### config.mk
export PLATFORM = ihp-sg13g2
export DESIGN_NAME = serial_frame_rx_flat
export DESIGN_NICKNAME = d
export VERILOG_FILES = /design/src/rtl/serial_frame_rx_pkg.sv /design/src/rtl/serial_frame_rx_if.sv /design/src/rtl/serial_frame_rx_shift_acc.sv /design/src/rtl/serial_frame_rx.sv /design/src/flat_wrapper.sv
export SDC_FILE = /design/constraint.sdc
export NUM_CORES = 1
export LEC_CHECK = 0
export BUFFER_PORTS_ARGS = -buffer_cell sg13g2_buf_4
export CAP_MARGIN = 20
export CORE_AREA = 20 20 83 86
export DETAILED_ROUTE_END_ITERATION = 12
export DIE_AREA = 0 0 103 106
export HOLD_SLACK_MARGIN = 0.06
export PLACE_DENSITY_LB_ADDON = 0.2
export SETUP_SLACK_MARGIN = 0.05
export SKIP_LAST_GASP = 1
export SLEW_MARGIN = 5
export SYNTH_ARGS = -nofsm -noshare
export SYNTH_HDL_FRONTEND = slang
export SYNTH_SLANG_ARGS = --single-unit
### constraint.sdc
create_clock -name clk -period 2 [get_ports clk]
set_clock_uncertainty 0.15 [all_clocks]
set_input_delay 0.4 -clock clk [delete_from_list [all_inputs] [get_ports clk]]
set_output_delay 0.4 -clock clk [all_outputs]
set_load 0.01 [all_outputs]
### src/rtl/serial_frame_rx_pkg.sv
// Shared types and constants for the serial frame receiver.
// Parity polarity lives here so the receiver and any sibling stage agree.
package serial_frame_pkg;

  typedef enum logic [1:0] {
    IDLE = 2'd0,
    DATA = 2'd1,
    PAR  = 2'd2
  } state_e;

  localparam int DATA_BITS_DEF = 3;
  localparam int ERRCNT_W_DEF  = 8;
  localparam bit PAR_EVEN      = 1'b1;

  // 1 = parity mismatch; for odd parity the sense inverts.
  function automatic logic parity_err(input logic data_xor, input logic par_bit);
    return data_xor ^ par_bit ^ ~PAR_EVEN;
  endfunction

endpackage

### src/rtl/serial_frame_rx_if.sv
// Serial input stream plus the valid/ready output buffer of the frame receiver.
// master = producer/consumer side, slave = the receiver.
interface serial_frame_rx_if
  import serial_frame_pkg::*;
#(
  parameter int DATA_BITS = DATA_BITS_DEF
);
  logic                 din;
  logic                 din_vld;
  logic                 sof;
  logic [DATA_BITS-1:0] out_word;
  logic                 out_perr;
  logic                 out_vld;
  logic                 out_rdy;

  modport master (
    output din, din_vld, sof, out_rdy,
    input  out_word, out_perr, out_vld
  );

  modport slave (
    input  din, din_vld, sof, out_rdy,
    output out_word, out_perr, out_vld
  );
endinterface

### src/rtl/serial_frame_rx_shift_acc.sv
// LSB-first deserializer with running XOR of the bits shifted in.
// clr together with shift_en starts a fresh frame with bit_in as bit 0.
module frame_shift_acc
  import serial_frame_pkg::*;
#(
  parameter int DATA_BITS = DATA_BITS_DEF
) (
  input  logic                 clk,
  input  logic                 rst,
  input  logic                 clr,
  input  logic                 shift_en,
  input  logic                 bit_in,
  output logic [DATA_BITS-1:0] sr,
  output logic                 acc
);

  logic [DATA_BITS-1:0] sr_base;
  logic [DATA_BITS-1:0] sr_shift;
  logic                 acc_base;

  assign sr_base  = clr ? '0 : sr;
  assign acc_base = clr ? 1'b0 : acc;

  // Right shift: after DATA_BITS shifts the first bit lands in bit 0.
  generate
    if (DATA_BITS == 1) begin : g_one
      assign sr_shift = bit_in;
    end else begin : g_many
      assign sr_shift = {bit_in, sr_base[DATA_BITS-1:1]};
    end
  endgenerate

  always_ff @(posedge clk or posedge rst) begin
    if (rst) begin
      sr  <= '0;
      acc <= 1'b0;
    end else if (clr || shift_en) begin
      sr  <= shift_en ? sr_shift : sr_base;
      acc <= acc_base ^ (shift_en & bit_in);
    end
  end

endmodule

### src/rtl/serial_frame_rx.sv
// Serial frame receiver: DATA_BITS data bits + parity -> word/perr via a 1-entry buffer.
// Define SERIAL_FRAME_RX_ERRCNT_EN to build the saturating parity-error counter.
module serial_frame_rx
  import serial_frame_pkg::*;
#(
  parameter int DATA_BITS = DATA_BITS_DEF,
  parameter int ERRCNT_W  = ERRCNT_W_DEF
) (
  input  logic                clk,
  input  logic                rst,
  serial_frame_rx_if.slave    bus,
  output logic                frm_abort,
  output logic                ovf,
  output logic [ERRCNT_W-1:0] err_cnt
);

  localparam int             CNT_W    = $clog2(DATA_BITS + 1);
  localparam logic [CNT_W-1:0] CNT_LAST = CNT_W'(DATA_BITS);

  state_e               state_q, state_d;
  logic [CNT_W-1:0]     cnt_q, cnt_d, cnt_inc;
  logic                 clr, shift_en, abort_d, complete;
  logic [DATA_BITS-1:0] sr;
  logic                 acc;
  logic                 perr_new, load, drop;
  logic [DATA_BITS-1:0] word_q;
  logic                 perr_q, vld_q;

  frame_shift_acc #(.DATA_BITS(DATA_BITS)) u_shift (
    .clk      (clk),
    .rst      (rst),
    .clr      (clr),
    .shift_en (shift_en),
    .bit_in   (bus.din),
    .sr       (sr),
    .acc      (acc)
  );

  assign cnt_inc = cnt_q + 1'b1;

  always_ff @(posedge clk or posedge rst) begin
    if (rst) begin
      state_q <= IDLE;
      cnt_q   <= '0;
    end else begin
      state_q <= state_d;
      cnt_q   <= cnt_d;
    end
  end

  // sof restarts from any state; outside IDLE it also aborts the partial frame.
  always_comb begin
    state_d  = state_q;
    cnt_d    = cnt_q;
    clr      = 1'b0;
    shift_en = 1'b0;
    abort_d  = 1'b0;
    complete = 1'b0;
    if (bus.din_vld) begin
      if (bus.sof) begin
        clr      = 1'b1;
        shift_en = 1'b1;
        cnt_d    = CNT_W'(1);
        state_d  = (DATA_BITS == 1) ? PAR : DATA;
        abort_d  = (state_q != IDLE);
      end else begin
        case (state_q)
          DATA: begin
            shift_en = 1'b1;
            cnt_d    = cnt_inc;
            if (cnt_inc == CNT_LAST) state_d = PAR;
          end
          PAR: begin
            complete = 1'b1;
            cnt_d    = '0;
            state_d  = IDLE;
          end
          default: ;
        endcase
      end
    end
  end

  assign perr_new = parity_err(acc, bus.din);
  assign load     = complete & (~vld_q | bus.out_rdy);
  assign drop     = complete & vld_q & ~bus.out_rdy;

  always_ff @(posedge clk or posedge rst) begin
    if (rst) begin
      word_q    <= '0;
      perr_q    <= 1'b0;
      vld_q     <= 1'b0;
      frm_abort <= 1'b0;
      ovf       <= 1'b0;
    end else begin
      frm_abort <= abort_d;
      if (drop) ovf <= 1'b1;
      if (load) begin
        word_q <= sr;
        perr_q <= perr_new;
        vld_q  <= 1'b1;
      end else if (vld_q && bus.out_rdy) begin
        vld_q  <= 1'b0;
      end
    end
  end

  assign bus.out_word = word_q;
  assign bus.out_perr = perr_q;
  assign bus.out_vld  = vld_q;

`ifdef SERIAL_FRAME_RX_ERRCNT_EN
  logic [ERRCNT_W-1:0] err_q;

  // Only frames that enter the buffer are counted; dropped ones are not.
  always_ff @(posedge clk or posedge rst) begin
    if (rst)                             err_q <= '0;
    else if (load && perr_new && !(&err_q)) err_q <= err_q + 1'b1;
  end

  assign err_cnt = err_q;
`else
  assign err_cnt = '0;
`endif

endmodule

### src/flat_wrapper.sv
// flat-port wrapper written by rule: the top's interface ports become plain ports
module serial_frame_rx_flat import serial_frame_pkg::*;
#(
  parameter int DATA_BITS = DATA_BITS_DEF,
  parameter int ERRCNT_W  = ERRCNT_W_DEF
)
  (clk, rst, frm_abort, ovf, err_cnt, bus_din, bus_din_vld, bus_sof, bus_out_rdy, bus_out_word, bus_out_perr, bus_out_vld);
  serial_frame_rx_if #(.DATA_BITS(DATA_BITS)) bus_i ();
  input  logic clk;
  input  logic rst;
  output logic frm_abort;
  output logic ovf;
  output logic [ERRCNT_W-1:0] err_cnt;
  input wire logic [$bits(bus_i.din)-1:0] bus_din;
  input wire logic [$bits(bus_i.din_vld)-1:0] bus_din_vld;
  input wire logic [$bits(bus_i.sof)-1:0] bus_sof;
  input wire logic [$bits(bus_i.out_rdy)-1:0] bus_out_rdy;
  output wire logic [$bits(bus_i.out_word)-1:0] bus_out_word;
  output wire logic [$bits(bus_i.out_perr)-1:0] bus_out_perr;
  output wire logic [$bits(bus_i.out_vld)-1:0] bus_out_vld;
  assign bus_i.din = bus_din;
  assign bus_i.din_vld = bus_din_vld;
  assign bus_i.sof = bus_sof;
  assign bus_i.out_rdy = bus_out_rdy;
  assign bus_out_word = bus_i.out_word;
  assign bus_out_perr = bus_i.out_perr;
  assign bus_out_vld = bus_i.out_vld;
  serial_frame_rx #(.DATA_BITS(DATA_BITS), .ERRCNT_W(ERRCNT_W)) u_core (.clk(clk), .rst(rst), .bus(bus_i), .frm_abort(frm_abort), .ovf(ovf), .err_cnt(err_cnt));
endmodule
==> results of run 1 <==
[worst paths after layout]
check	cells after the start	endpoint	start	slack [ps]
max	6	u_core.cnt_q[1]	bus_din_vld	810
min	2	u_core.ovf	u_core.ovf	140
max reg2reg	3	u_core.bus.out_perr	u_core.state_q[1]	920
min reg2reg	2	u_core.ovf	u_core.ovf	140
max in group asynchronous	3	u_core.state_q[1]	rst	1090
min in group asynchronous	2	u_core.u_shift.sr[1]	rst	380
[critical path: cells and delay by family]
kind	cells	cell delay, ps
AND/OR/NAND/NOR	1	180
buffers and inverters	3	310
AO/OA/AOI/OAI	2	200
[routing by layer]
metal / up-vias / global-route usage (%) / part of all wire, %
Metal3: 7 / 5.33 / 49
Metal2: 215 / 6.90 / 50
Metal1: 283 / - / -
Metal5: - / 0 / 0
Metal4: 0 / 0 / 1.1
[report_power, final]
part           switching, mW  internal [mW]  total (mW)
clock network         0.0654         0.0508       0.116
logic                 0.0760         0.0887       0.165
registers             0.0535          0.522       0.575
total                  0.195          0.661       0.856
[registers in the layout, summed over array words and instances, names as in the netlist]
signal,count
u_core.bus.out_perr,1
u_core.bus.out_vld,1
u_core.bus.out_word,3
u_core.cnt_q,2
u_core.frm_abort,1
u_core.ovf,1
u_core.state_q,2
u_core.u_shift.acc,1
u_core.u_shift.sr,3
[cells by family after synthesis]
group           count (synthesis)  synth area share (%)
simple gates                   18                  12.3
compound gates                 17                  13.0
buf+inv                        17                  8.50
flops                          15                  57.4
mux                             5                  7.08
xor+xnor                        1                  1.13
other cells                     1                 0.567
[layout make-up]
cell class | instances | area share [%]
Clock buffer | 5 | 2.98
Clock inverter | 1 | 0.358
Inverter | 9 | 3.34
Multi-Input combinational cell | 41 | 28.3
Sequential cell | 15 | 48.3
Tie cell | 8 | 3.82
Timing Repair Buffer | 15 | 12.9
[placed cells by master (no fill, tap or decap), drive strengths merged]
cell type  instances
a22oi              4
inv               10
buf               20
xor2               1
o21ai              8
nor2               2
a21oi              4
nor4               1
nand2              6
mux2               5
a221oi             1
nor3               1
nand2b             2
tielo              8
dfrbpq            15
and2               1
nand3              2
nor2b              3
[through the flow]
step                      total power [mW]  hold WS (ps)
after CTS                            0.865           153
after floorplan                      0.677           129
after global routing                 0.908           181
final                                0.856           143
after global placement               0.749           129
after detailed placement             0.748           137
==> impl_results.html, run 1 <==
<table>
<tr><th>Metric</th><th>Value</th></tr>
<tr><th colspan="2">Pwr</th></tr>
<tr><td>IR drop worst, VDD</td><td>4490 uV</td></tr>
<tr><td>Cell area power density</td><td>563 nW/um2</td></tr>
<tr><td>Leakage power total</td><td>149 nW</td></tr>
<tr><th colspan="2">Critical path</th></tr>
<tr><td>Critical path fanouts, max</td><td>8</td></tr>
<tr><td>CP Data Required Time</td><td>1900 ps</td></tr>
<tr><td>Worst path slowest cell</td><td>nor4_1</td></tr>
<tr><td>Arrival time reported for the critical path endpoint</td><td>1090 ps</td></tr>
<tr><td>Startpoint type of the worst setup path</td><td>primary input</td></tr>
<tr><td>Peak per-stage delay on the critical path</td><td>180 ps</td></tr>
<tr><td>Critical path endpoint category</td><td>register</td></tr>
<tr><td>Cells traversed along the worst timing path</td><td>buf_4, buf_1, inv_1, nor4_1, a221oi_1, o21ai_1</td></tr>
<tr><td>Startpoint-to-endpoint class of the critical path</td><td>in2reg</td></tr>
<tr><th colspan="2">Clock tree</th></tr>
<tr><td>Clock Sinks</td><td>15</td></tr>
<tr><td>Clock transition time at the flip-flop clock pins of the worst setup and hold paths</td><td>50 ps</td></tr>
<tr><td>PostCTS Resize Cnt</td><td>0</td></tr>
<tr><td>Number of setup buffers added after CTS</td><td>0</td></tr>
<tr><td>Post-cts hold buffer count</td><td>0</td></tr>
<tr><td>Depth of the CTS H-tree</td><td>2</td></tr>
<tr><td>Clock network latency to the later pin of the worst-skew pair</td><td>180 ps</td></tr>
<tr><td>Bufs on Longest Clock Path</td><td>2</td></tr>
<tr><td>CTS tree</td><td>done</td></tr>
<tr><td>Total CTS buffers</td><td>5</td></tr>
<tr><td>CTS root buf</td><td>buf_2</td></tr>
<tr><th colspan="2">Cells and area</th></tr>
<tr><td>Count of filler cells inserted in the layout</td><td>236</td></tr>
<tr><td>Area taken by multi-input logic gates</td><td>430 um2</td></tr>
<tr><td>Final design utilization</td><td>40.3%</td></tr>
<tr><td>Fraction of layout instances using a drive strength above 1</td><td>21.3%</td></tr>
<tr><td>Area growth from synthesis to layout</td><td>18.7%</td></tr>
<tr><td>Antenna Diode Count</td><td>0</td></tr>
<tr><td>Finished Layout Cells</td><td>94</td></tr>
<tr><td>Post-route design area</td><td>1520 um2</td></tr>
<tr><td>Sequential cell area</td><td>735 um2</td></tr>
<tr><td>Total number of nets in the final design</td><td>101</td></tr>
<tr><th colspan="2">Route</th></tr>
<tr><td>Vias post-DR</td><td>505</td></tr>
<tr><td>Detailed-route DRC error count</td><td>0</td></tr>
<tr><td>Routed length on Metal2</td><td>1040 um</td></tr>
<tr><td>Metal3 wire len</td><td>1030 um</td></tr>
<tr><td>WL Metal4</td><td>23 um</td></tr>
<tr><td>Routed Wire Length</td><td>2090 um</td></tr>
<tr><td>Number of DRC violations after detailed-routing iteration 0</td><td>37</td></tr>
<tr><td>Antenna violation net count after detailed routing</td><td>0</td></tr>
<tr><td>Wire length per cell</td><td>22.2 um</td></tr>
<tr><td>Vias per cell</td><td>5.37</td></tr>
<tr><td>Total iterations of the first detailed-routing run</td><td>4</td></tr>
<tr><th colspan="2">Global routing</th></tr>
<tr><td>Overall fraction of global-route tracks in use</td><td>3.01%</td></tr>
<tr><td>Vias in the first global route</td><td>540</td></tr>
<tr><td>Maximum number of pins on one net before global-route repair</td><td>9</td></tr>
<tr><td>Number of antenna violations at the first check in global routing</td><td>0</td></tr>
<tr><td>First-pass GRT wire length</td><td>3340 um</td></tr>
<tr><td>Leftover overflow at the end of global routing</td><td>0</td></tr>
<tr><th colspan="2">Hold path</th></tr>
<tr><td>Worst min-delay path class</td><td>reg2reg</td></tr>
<tr><th colspan="2">Floorplanning</th></tr>
<tr><td>Area of the core</td><td>3770 um2</td></tr>
<tr><td>Die Height</td><td>106 um</td></tr>
<tr><td>Num rows</td><td>16</td></tr>
<tr><td>Die footprint</td><td>10900 um2</td></tr>
<tr><td>Die X-Extent</td><td>103 um</td></tr>
<tr><td>Effective utilization at floorplan</td><td>33.9%</td></tr>
<tr><td>Tapcells inserted</td><td>0</td></tr>
<tr><td>Top-level I/O count</td><td>21</td></tr>
<tr><th colspan="2">STA</th></tr>
<tr><td>Share of the clock period used by the worst path after layout</td><td>59.3%</td></tr>
<tr><td>Number of max-fanout violations in the final report</td><td>0</td></tr>
<tr><td>Setup_tns</td><td>0 ps</td></tr>
<tr><td>Fin crit period</td><td>1190 ps</td></tr>
<tr><td>Fmax</td><td>843 MHz</td></tr>
<tr><td>Actual transition at the worst max-transition pin</td><td>172 ps</td></tr>
<tr><td>Count of pins over their slew limit</td><td>0</td></tr>
<tr><td>Fin worst setup slack</td><td>814 ps</td></tr>
<tr><td>Number of hold-slack violations in the final timing report</td><td>0</td></tr>
<tr><td>RSZ-0062 raised after global routing</td><td>false</td></tr>
<tr><td>Relative slew slack</td><td>93.1%</td></tr>
<tr><td># setup viols final</td><td>0</td></tr>
<tr><th colspan="2">Yosys</th></tr>
<tr><td>Post-synthesis cell count</td><td>74</td></tr>
<tr><td>Top cells by area, synth</td><td>dfrbpq_1 57%, mux2_1 7.1%, o21ai_1 5.7%</td></tr>
<tr><td>Yosys top cell area share</td><td>57.4%</td></tr>
<tr><td>Most numerous cell types in the synthesized netlist</td><td>15 x dfrbpq_1, 8 x buf_1, 8 x inv_1, 8 x o21ai_1, 6 x nand2_1</td></tr>
<tr><td>Netlist cell types</td><td>20</td></tr>
<tr><td>#FFs+latches synth</td><td>15</td></tr>
<tr><td>Flip-flop cell with the highest count after synthesis</td><td>dfrbpq_1</td></tr>
<tr><td>Synth Warn #</td><td>1</td></tr>
<tr><td>Post-synthesis cell type with the largest combined area</td><td>dfrbpq_1</td></tr>
<tr><td>Post-synthesis area per instance</td><td>17.3 um2</td></tr>
<tr><td>Netlist area before placement</td><td>1280 um2</td></tr>
<tr><td>Most used standard cell by instance count after synthesis</td><td>dfrbpq_1</td></tr>
<tr><td>Sequential share of the synthesized area</td><td>57.4%</td></tr>
<tr><th colspan="2">Place</th></tr>
<tr><td>Quantity of I/O buffers inserted on ports</td><td>12</td></tr>
<tr><td>Pre-CTS setup slack</td><td>611 ps</td></tr>
<tr><td>GPL Wtd Cong</td><td>0.491</td></tr>
<tr><td>Instance count after placement with tap cells included</td><td>88</td></tr>
<tr><td>Detailed-placement wirelength estimate</td><td>1640 um</td></tr>
<tr><td>Post-place instance area</td><td>1470 um2</td></tr>
<tr><th colspan="2">Job</th></tr>
<tr><td>MaxCap Viol Count</td><td>0</td></tr>
<tr><th colspan="2">Status</th></tr>
<tr><td>Run status</td><td>completed</td></tr>
</table>
No activity file was read; power rests on OpenSTA's default activity.
==> run 2: changes to the inputs <==
clock period = 1.2 ns   (was 2 ns; I/O delays follow)
==> impl_results.html, run 2 (synthesis gave the netlist of run 1 again) <==
<table>
<tr><th>Metric</th><th>Value</th></tr>
<tr><th colspan="2">Critical path</th></tr>
<tr><td>Reg2reg setup slack</td><td>180 ps (was 920 ps)</td></tr>
<tr><td>CP Data Required Time</td><td>1120 ps (was 1900 ps)</td></tr>
<tr><td>Cells traversed along the worst timing path</td><td>nor2b_1, o21ai_1, mux2_1 (was buf_4, buf_1, inv_1, nor4_1, a221oi_1, o21ai_1)</td></tr>
<tr><td>Peak per-stage delay on the critical path</td><td>280 ps (was 180 ps)</td></tr>
<tr><td>Critical path endpoint category</td><td>register (unchanged)</td></tr>
<tr><td>Critical path fanouts, max</td><td>8 (unchanged)</td></tr>
<tr><td>Startpoint-to-endpoint class of the critical path</td><td>reg2reg (was in2reg)</td></tr>
<tr><td>Worst path slowest cell</td><td>dfrbpq_1 (was nor4_1)</td></tr>
<tr><td>Arrival time reported for the critical path endpoint</td><td>940 ps (was 1090 ps)</td></tr>
<tr><td>Startpoint type of the worst setup path</td><td>register (was primary input)</td></tr>
<tr><th colspan="2">Route</th></tr>
<tr><td>Routed Wire Length</td><td>2210 um (was 2090 um)</td></tr>
<tr><td>Detailed-route DRC error count</td><td>0 (unchanged)</td></tr>
<tr><td>Wire length per cell</td><td>23.0 um (was 22.2 um)</td></tr>
<tr><td>Total iterations of the first detailed-routing run</td><td>4 (unchanged)</td></tr>
<tr><td>Vias per cell</td><td>5.31 (was 5.37)</td></tr>
<tr><td>Vias post-DR</td><td>510 (was 505)</td></tr>
<tr><td>Number of DRC violations after detailed-routing iteration 0</td><td>47 (was 37)</td></tr>
<tr><td>Antenna violation net count after detailed routing</td><td>0 (unchanged)</td></tr>
<tr><th colspan="2">STA</th></tr>
<tr><td># setup viols final</td><td>0 (unchanged)</td></tr>
<tr><td>Actual transition at the worst max-transition pin</td><td>223 ps (was 172 ps)</td></tr>
<tr><td>Relative slew slack</td><td>91.1% (was 93.1%)</td></tr>
<tr><td>Fin crit period</td><td>1020 ps</td></tr>
<tr><td>Fmax</td><td>979 MHz</td></tr>
<tr><td>RSZ-0062 raised after global routing</td><td>false (unchanged)</td></tr>
<tr><td>Share of the clock period used by the worst path after layout</td><td>85.1%</td></tr>
<tr><td>Fin worst setup slack</td><td>179 ps (was 814 ps)</td></tr>
<tr><td>Number of hold-slack violations in the final timing report</td><td>0 (unchanged)</td></tr>
<tr><td>Worst Hold Slack</td><td>98.8 ps (was 143 ps)</td></tr>
<tr><td>Setup_tns</td><td>0 ps (unchanged)</td></tr>
<tr><td>Number of max-fanout violations in the final report</td><td>0 (unchanged)</td></tr>
<tr><td>Count of pins over their slew limit</td><td>0 (unchanged)</td></tr>
<tr><th colspan="2">Job</th></tr>
<tr><td>MaxCap Viol Count</td><td>0 (unchanged)</td></tr>
<tr><th colspan="2">Cells and area</th></tr>
<tr><td>Commonest cells after routing, fill and taps aside</td><td>15 x dfrbpq_1, 12 x buf_4, 9 x inv_1 (unchanged)</td></tr>
<tr><td>Total number of nets in the final design</td><td>103 (was 101)</td></tr>
<tr><td>Area taken by multi-input logic gates</td><td>430 um2 (unchanged)</td></tr>
<tr><td>Area growth from synthesis to layout</td><td>19.8% (was 18.7%)</td></tr>
<tr><td>Fraction of layout instances using a drive strength above 1</td><td>20.8% (was 21.3%)</td></tr>
<tr><td>Sequential cell area</td><td>735 um2 (unchanged)</td></tr>
<tr><td>Most common library cell in the layout ignoring fill and taps</td><td>dfrbpq_1 (unchanged)</td></tr>
<tr><td>Count of filler cells inserted in the layout</td><td>247 (was 236)</td></tr>
<tr><td>Antenna Diode Count</td><td>0 (unchanged)</td></tr>
<tr><th colspan="2">Clock tree</th></tr>
<tr><td>Number of setup buffers added after CTS</td><td>0 (unchanged)</td></tr>
<tr><td>Clock network latency to the later pin of the worst-skew pair</td><td>180 ps (about the same)</td></tr>
<tr><td>CTS tree</td><td>done (unchanged)</td></tr>
<tr><td>CTS root buf</td><td>buf_2 (unchanged)</td></tr>
<tr><td>PostCTS Resize Cnt</td><td>0 (unchanged)</td></tr>
<tr><td>Clock Sinks</td><td>15 (unchanged)</td></tr>
<tr><td>Total CTS buffers</td><td>5 (unchanged)</td></tr>
<tr><td>Clock transition time at the flip-flop clock pins of the worst setup and hold paths</td><td>50 ps (about the same)</td></tr>
<tr><td>Post-cts hold buffer count</td><td>0 (unchanged)</td></tr>
<tr><td>Depth of the CTS H-tree</td><td>2 (unchanged)</td></tr>
<tr><td>Bufs on Longest Clock Path</td><td>2 (unchanged)</td></tr>
<tr><th colspan="2">Global routing</th></tr>
<tr><td>Maximum number of pins on one net before global-route repair</td><td>9 (unchanged)</td></tr>
<tr><td>Overall fraction of global-route tracks in use</td><td>3.13% (was 3.01%)</td></tr>
<tr><td>Vias in the first global route</td><td>551 (was 540)</td></tr>
<tr><td>First-pass GRT wire length</td><td>3420 um (was 3340 um)</td></tr>
<tr><td>Leftover overflow at the end of global routing</td><td>0 (unchanged)</td></tr>
<tr><td>Number of antenna violations at the first check in global routing</td><td>0 (unchanged)</td></tr>
<tr><th colspan="2">Pwr</th></tr>
<tr><td>Leakage power total</td><td>145 nW (was 149 nW)</td></tr>
<tr><td>IR drop worst, VDD</td><td>5140 uV (was 4490 uV)</td></tr>
<tr><td>Cell area power density</td><td>934 nW/um2 (was 563 nW/um2)</td></tr>
<tr><th colspan="2">Place</th></tr>
<tr><td>Pre-CTS setup slack</td><td>65.0 ps (was 611 ps)</td></tr>
<tr><td>Detailed-placement wirelength estimate</td><td>1760 um (was 1640 um)</td></tr>
<tr><td>GPL Wtd Cong</td><td>0.490 (was 0.491)</td></tr>
<tr><td>Quantity of I/O buffers inserted on ports</td><td>12 (unchanged)</td></tr>
<tr><th colspan="2">Hold path</th></tr>
<tr><td>Worst min-delay path class</td><td>in2reg (was reg2reg)</td></tr>
<tr><th colspan="2">Floorplanning</th></tr>
<tr><td>Num rows</td><td>16 (unchanged)</td></tr>
<tr><td>Area of the core</td><td>3770 um2 (unchanged)</td></tr>
<tr><td>Die footprint</td><td>10900 um2 (unchanged)</td></tr>
<tr><td>Die X-Extent</td><td>103 um (unchanged)</td></tr>
<tr><td>Top-level I/O count</td><td>21 (unchanged)</td></tr>
<tr><td>Effective utilization at floorplan</td><td>33.9% (unchanged)</td></tr>
<tr><td>Tapcells inserted</td><td>0 (unchanged)</td></tr>
<tr><td>Die Height</td><td>106 um (unchanged)</td></tr>
<tr><th colspan="2">Status</th></tr>
<tr><td>Run status</td><td>completed (unchanged)</td></tr>
</table>
-- run 2: cell count changes in the layout (fill, tap and decap cells not counted), sizes merged --
cell,delta
buf,+2
-- run 2: per-layer routing --
metal / wire length [um] / part of all wire [%] / vias up / GRT usage, %
Metal1: - / - / 291 / -
Metal2: 1210 / 55 / 217 / 7.91
Metal3: 992 / 45 / 2 / 5.04
Metal4: 10 / 0.45 / 0 / 0
Metal5: 0 / 0 / - / 0
-- run 2: final timing paths --
| check | startpoint | end | cells past startpoint |
|---|---|---|---|
| worst max register to register | u_core.state_q[1] | u_core.u_shift.sr[2] | 3 |
| min in group asynchronous | rst | u_core.bus.out_perr | 3 |
| worst min-delay path | bus_din | u_core.u_shift.acc | 3 |
| worst max-delay path | u_core.state_q[1] | u_core.u_shift.sr[2] | 3 |
| max in group asynchronous | rst | u_core.bus.out_word[0] | 3 |
| worst min register to register | u_core.ovf | u_core.ovf | 2 |
-- run 2: worst max-delay path, delay by kind of cell, from the launching register on --
| kind | cells | cell delay, ps |
|---|---|---|
| simple gates | 1 | 110 |
| compound gates | 1 | 180 |
| mux | 1 | 200 |
| flops | 1 | 280 |
-- run 2: layout make-up --
type,count,area share (%)
tie,8,3.78
sequential,15,47.9
clock buffer,5,2.96
clock inverter,1,0.355
timing repair buffer,17,13.7
inverter,9,3.31
multi-input combinational,41,28.0
-- run 2: power by group --
part           total, mW  internal [mW]  switching, mW
clock network      0.189         0.0846          0.104
logic              0.282          0.148          0.133
registers          0.963          0.870         0.0934
-- run 2: metrics by stage --
| stage | instance area, um2 | utilization (%) | power (mW) | instances |
|---|---|---|---|---|
| finish | 1530 | 40.7 | 1.43 | 96 |
| global route | 1530 | 40.7 | 1.51 | 96 |
| CTS | 1530 | 40.7 | 1.44 | 96 |
| detailed placement | 1480 | 39.3 | 1.26 | 90 |
| global placement | 1480 | 39.3 | 1.25 | 90 |
| floorplan | 1330 | - | 1.13 | 81 |
==> run 3: changes to the inputs <==
CORE_AREA = not set   (was 20 20 83 86)
CORE_MARGIN = 20   (was not set)
CORE_UTILIZATION = 30   (was not set)
DIE_AREA = not set   (was 0 0 103 106)
==> impl_results.html, run 3 (synthesis gave the netlist of run 1 again) <==
<table>
<tr><th>Metric</th><th>Value</th></tr>
<tr><th colspan="2">Route</th></tr>
<tr><td>Vias post-DR</td><td>520 (was 510)</td></tr>
<tr><td>Antenna violation net count after detailed routing</td><td>0 (unchanged)</td></tr>
<tr><td>Total iterations of the first detailed-routing run</td><td>3 (was 4)</td></tr>
<tr><td>Routed Wire Length</td><td>2160 um (was 2210 um)</td></tr>
<tr><td>Detailed-route DRC error count</td><td>0 (unchanged)</td></tr>
<tr><td>Wire length per cell</td><td>22.4 um (was 23.0 um)</td></tr>
<tr><td>Number of DRC violations after detailed-routing iteration 0</td><td>18 (was 47)</td></tr>
<tr><td>WL Metal4</td><td>0 um (was 10 um)</td></tr>
<tr><td>Routed length on Metal2</td><td>1110 um (was 1210 um)</td></tr>
<tr><td>Vias per cell</td><td>5.42 (was 5.31)</td></tr>
<tr><td>Metal3 wire len</td><td>1050 um (was 992 um)</td></tr>
<tr><th colspan="2">STA</th></tr>
<tr><td>Share of the clock period used by the worst path after layout</td><td>86.1% (was 85.1%)</td></tr>
<tr><td>Fmax</td><td>968 MHz (was 979 MHz)</td></tr>
<tr><td>Actual transition at the worst max-transition pin</td><td>187 ps (was 223 ps)</td></tr>
<tr><td>Fin crit period</td><td>1030 ps (was 1020 ps)</td></tr>
<tr><td>Count of pins over their slew limit</td><td>0 (unchanged)</td></tr>
<tr><td>Number of hold-slack violations in the final timing report</td><td>0 (unchanged)</td></tr>
<tr><td>Setup_tns</td><td>0 ps (unchanged)</td></tr>
<tr><td>Number of max-fanout violations in the final report</td><td>0 (unchanged)</td></tr>
<tr><td>Relative slew slack</td><td>92.5% (was 91.1%)</td></tr>
<tr><td>RSZ-0062 raised after global routing</td><td>false (unchanged)</td></tr>
<tr><td># setup viols final</td><td>0 (unchanged)</td></tr>
<tr><th colspan="2">Pwr</th></tr>
<tr><td>Total net switching power</td><td>0.330 mW (was 0.331 mW)</td></tr>
<tr><td>Cell area power density</td><td>930 nW/um2 (was 934 nW/um2)</td></tr>
<tr><td>Clock network fraction of design power</td><td>13.8% (was 13.2%)</td></tr>
<tr><td>IR drop worst, VDD</td><td>4630 uV (was 5140 uV)</td></tr>
<tr><td>Flop pwr share</td><td>66.6% (was 67.2%)</td></tr>
<tr><td>Design internal power</td><td>1.10 mW (about the same)</td></tr>
<tr><td>Combinational Power Share</td><td>19.7% (was 19.6%)</td></tr>
<tr><td>Leakage power total</td><td>153 nW (was 145 nW)</td></tr>
<tr><td>Switching part of the total</td><td>23.0% (was 23.1%)</td></tr>
<tr><th colspan="2">Global routing</th></tr>
<tr><td>Leftover overflow at the end of global routing</td><td>0 (unchanged)</td></tr>
<tr><td>Vias in the first global route</td><td>601 (was 551)</td></tr>
<tr><td>Number of antenna violations at the first check in global routing</td><td>0 (unchanged)</td></tr>
<tr><td>Maximum number of pins on one net before global-route repair</td><td>9 (unchanged)</td></tr>
<tr><td>Overall fraction of global-route tracks in use</td><td>3.18% (was 3.13%)</td></tr>
<tr><td>First-pass GRT wire length</td><td>3640 um (was 3420 um)</td></tr>
<tr><th colspan="2">Cells and area</th></tr>
<tr><td>Antenna Diode Count</td><td>0 (unchanged)</td></tr>
<tr><td>Area taken by multi-input logic gates</td><td>430 um2 (unchanged)</td></tr>
<tr><td>Sequential cell area</td><td>735 um2 (unchanged)</td></tr>
<tr><td>Area growth from synthesis to layout</td><td>20.4% (was 19.8%)</td></tr>
<tr><td>Total number of nets in the final design</td><td>103 (unchanged)</td></tr>
<tr><td>Post-route design area</td><td>1540 um2 (was 1530 um2)</td></tr>
<tr><td>Count of filler cells inserted in the layout</td><td>268 (was 247)</td></tr>
<tr><td>Commonest cells after routing, fill and taps aside</td><td>15 x dfrbpq_1, 13 x buf_4, 9 x inv_1 (was 15 x dfrbpq_1, 12 x buf_4, 9 x inv_1)</td></tr>
<tr><td>Most common library cell in the layout ignoring fill and taps</td><td>dfrbpq_1 (unchanged)</td></tr>
<tr><td>Fraction of layout instances using a drive strength above 1</td><td>21.9% (was 20.8%)</td></tr>
<tr><th colspan="2">Critical path</th></tr>
<tr><td>Critical path fanouts, max</td><td>7 (was 8)</td></tr>
<tr><td>Peak per-stage delay on the critical path</td><td>260 ps (was 280 ps)</td></tr>
<tr><td>CP Data Required Time</td><td>1120 ps (about the same)</td></tr>
<tr><td>Worst path slowest cell</td><td>dfrbpq_1 (unchanged)</td></tr>
<tr><td>Critical path endpoint category</td><td>register (unchanged)</td></tr>
<tr><td>Buffers and inverters on the worst path</td><td>0 (unchanged)</td></tr>
<tr><td>Startpoint type of the worst setup path</td><td>register (unchanged)</td></tr>
<tr><td>Startpoint-to-endpoint class of the critical path</td><td>reg2reg (unchanged)</td></tr>
<tr><td>CP top delay family</td><td>flip-flops (unchanged)</td></tr>
<tr><td>Arrival time reported for the critical path endpoint</td><td>950 ps (was 940 ps)</td></tr>
<tr><td>Cells traversed along the worst timing path</td><td>nor2b_1, o21ai_1, mux2_1 (unchanged)</td></tr>
<tr><th colspan="2">Clock tree</th></tr>
<tr><td>Total CTS buffers</td><td>5 (unchanged)</td></tr>
<tr><td>PostCTS Resize Cnt</td><td>0 (unchanged)</td></tr>
<tr><td>Depth of the CTS H-tree</td><td>2 (unchanged)</td></tr>
<tr><td>Post-cts hold buffer count</td><td>0 (unchanged)</td></tr>
<tr><td>Clock network latency to the later pin of the worst-skew pair</td><td>190 ps (was 180 ps)</td></tr>
<tr><td>Clock Sinks</td><td>15 (unchanged)</td></tr>
<tr><td>Number of setup buffers added after CTS</td><td>0 (unchanged)</td></tr>
<tr><td>CTS root buf</td><td>buf_2 (unchanged)</td></tr>
<tr><td>Clock transition time at the flip-flop clock pins of the worst setup and hold paths</td><td>50 ps (about the same)</td></tr>
<tr><td>CTS tree</td><td>done (unchanged)</td></tr>
<tr><td>Bufs on Longest Clock Path</td><td>2 (unchanged)</td></tr>
<tr><th colspan="2">Floorplanning</th></tr>
<tr><td>Tapcells inserted</td><td>0 (unchanged)</td></tr>
<tr><td>Effective utilization at floorplan</td><td>32.7% (was 33.9%)</td></tr>
<tr><td>Die footprint</td><td>11100 um2 (was 10900 um2)</td></tr>
<tr><td>Die X-Extent</td><td>105 um (was 103 um)</td></tr>
<tr><td>Area of the core</td><td>3920 um2 (was 3770 um2)</td></tr>
<tr><td>Num rows</td><td>16 (unchanged)</td></tr>
<tr><td>Top-level I/O count</td><td>21 (unchanged)</td></tr>
<tr><td>Die Height</td><td>105 um (was 106 um)</td></tr>
<tr><th colspan="2">Place</th></tr>
<tr><td>GPL Wtd Cong</td><td>0.493 (was 0.490)</td></tr>
<tr><td>Detailed-placement wirelength estimate</td><td>1710 um (was 1760 um)</td></tr>
<tr><td>Post-place instance area</td><td>1490 um2 (was 1480 um2)</td></tr>
<tr><td>Quantity of I/O buffers inserted on ports</td><td>12 (unchanged)</td></tr>
<tr><th colspan="2">Status</th></tr>
<tr><td>Run status</td><td>completed (unchanged)</td></tr>
<tr><th colspan="2">Job</th></tr>
<tr><td>MaxCap Viol Count</td><td>0 (unchanged)</td></tr>
<tr><th colspan="2">Hold path</th></tr>
<tr><td>Worst min-delay path class</td><td>in2reg (unchanged)</td></tr>
</table>
[run 3: worst min-delay path, stage by stage]
cell     delay, ps
buf_4           70
nand2_1         30
o21ai_1         60
[run 3: path summary, 6_finish.rpt]
check | cells past startpoint | slack (ps) | from | endpoint
max in group asynchronous | 3 | 510 | rst | u_core.u_shift.sr[1]
hold reg to reg | 2 | 140 | u_core.ovf | u_core.ovf
min in group asynchronous | 2 | 170 | rst | u_core.bus.out_word[0]
setup reg to reg | 3 | 170 | u_core.state_q[0] | u_core.u_shift.sr[2]
setup / recovery | 3 | 170 | u_core.state_q[0] | u_core.u_shift.sr[2]
hold / removal | 3 | 90 | bus_din | u_core.u_shift.acc
[run 3: power groups by stage]
| stage | clock network [mW] | logic (mW) | registers [mW] |
|---|---|---|---|
| global route | 0.235 | 0.320 | 0.974 |
| detailed placement | 0 | 0.284 | 0.967 |
| CTS | 0.209 | 0.286 | 0.957 |
| floorplan | 0 | 0.175 | 0.954 |
| finish | 0.197 | 0.282 | 0.955 |
| global placement | 0 | 0.279 | 0.967 |
[run 3: metrics by stage]
stage	instances	setup slack (ps)	total power [mW]	util, %	hold WS, ps
finish	96	167	1.43	39.4	94.6
floorplan	81	174	1.13	-	129
global route	96	60.4	1.53	39.4	76.2
detailed placement	90	51.3	1.25	38.1	132
global placement	90	69.8	1.25	38.1	128
CTS	96	166	1.45	39.4	85.0
[run 3: layer usage]
| metal | vias up | part of all wire [%] | track usage [%] |
|---|---|---|---|
| Metal5 | - | 0 | 0 |
| Metal4 | 0 | 0 | 0 |
| Metal3 | 0 | 49 | 5.21 |
| Metal2 | 229 | 51 | 7.83 |
| Metal1 | 291 | - | - |
[run 3: layout make-up]
| type | count | area share [%] |
|---|---|---|
| Clock buffer | 5 | 2.94 |
| Clock inverter | 1 | 0.353 |
| Inverter | 9 | 3.29 |
| Multi-Input combinational cell | 41 | 27.9 |
| Sequential cell | 15 | 47.6 |
| Tie cell | 8 | 3.76 |
| Timing Repair Buffer | 17 | 14.1 |
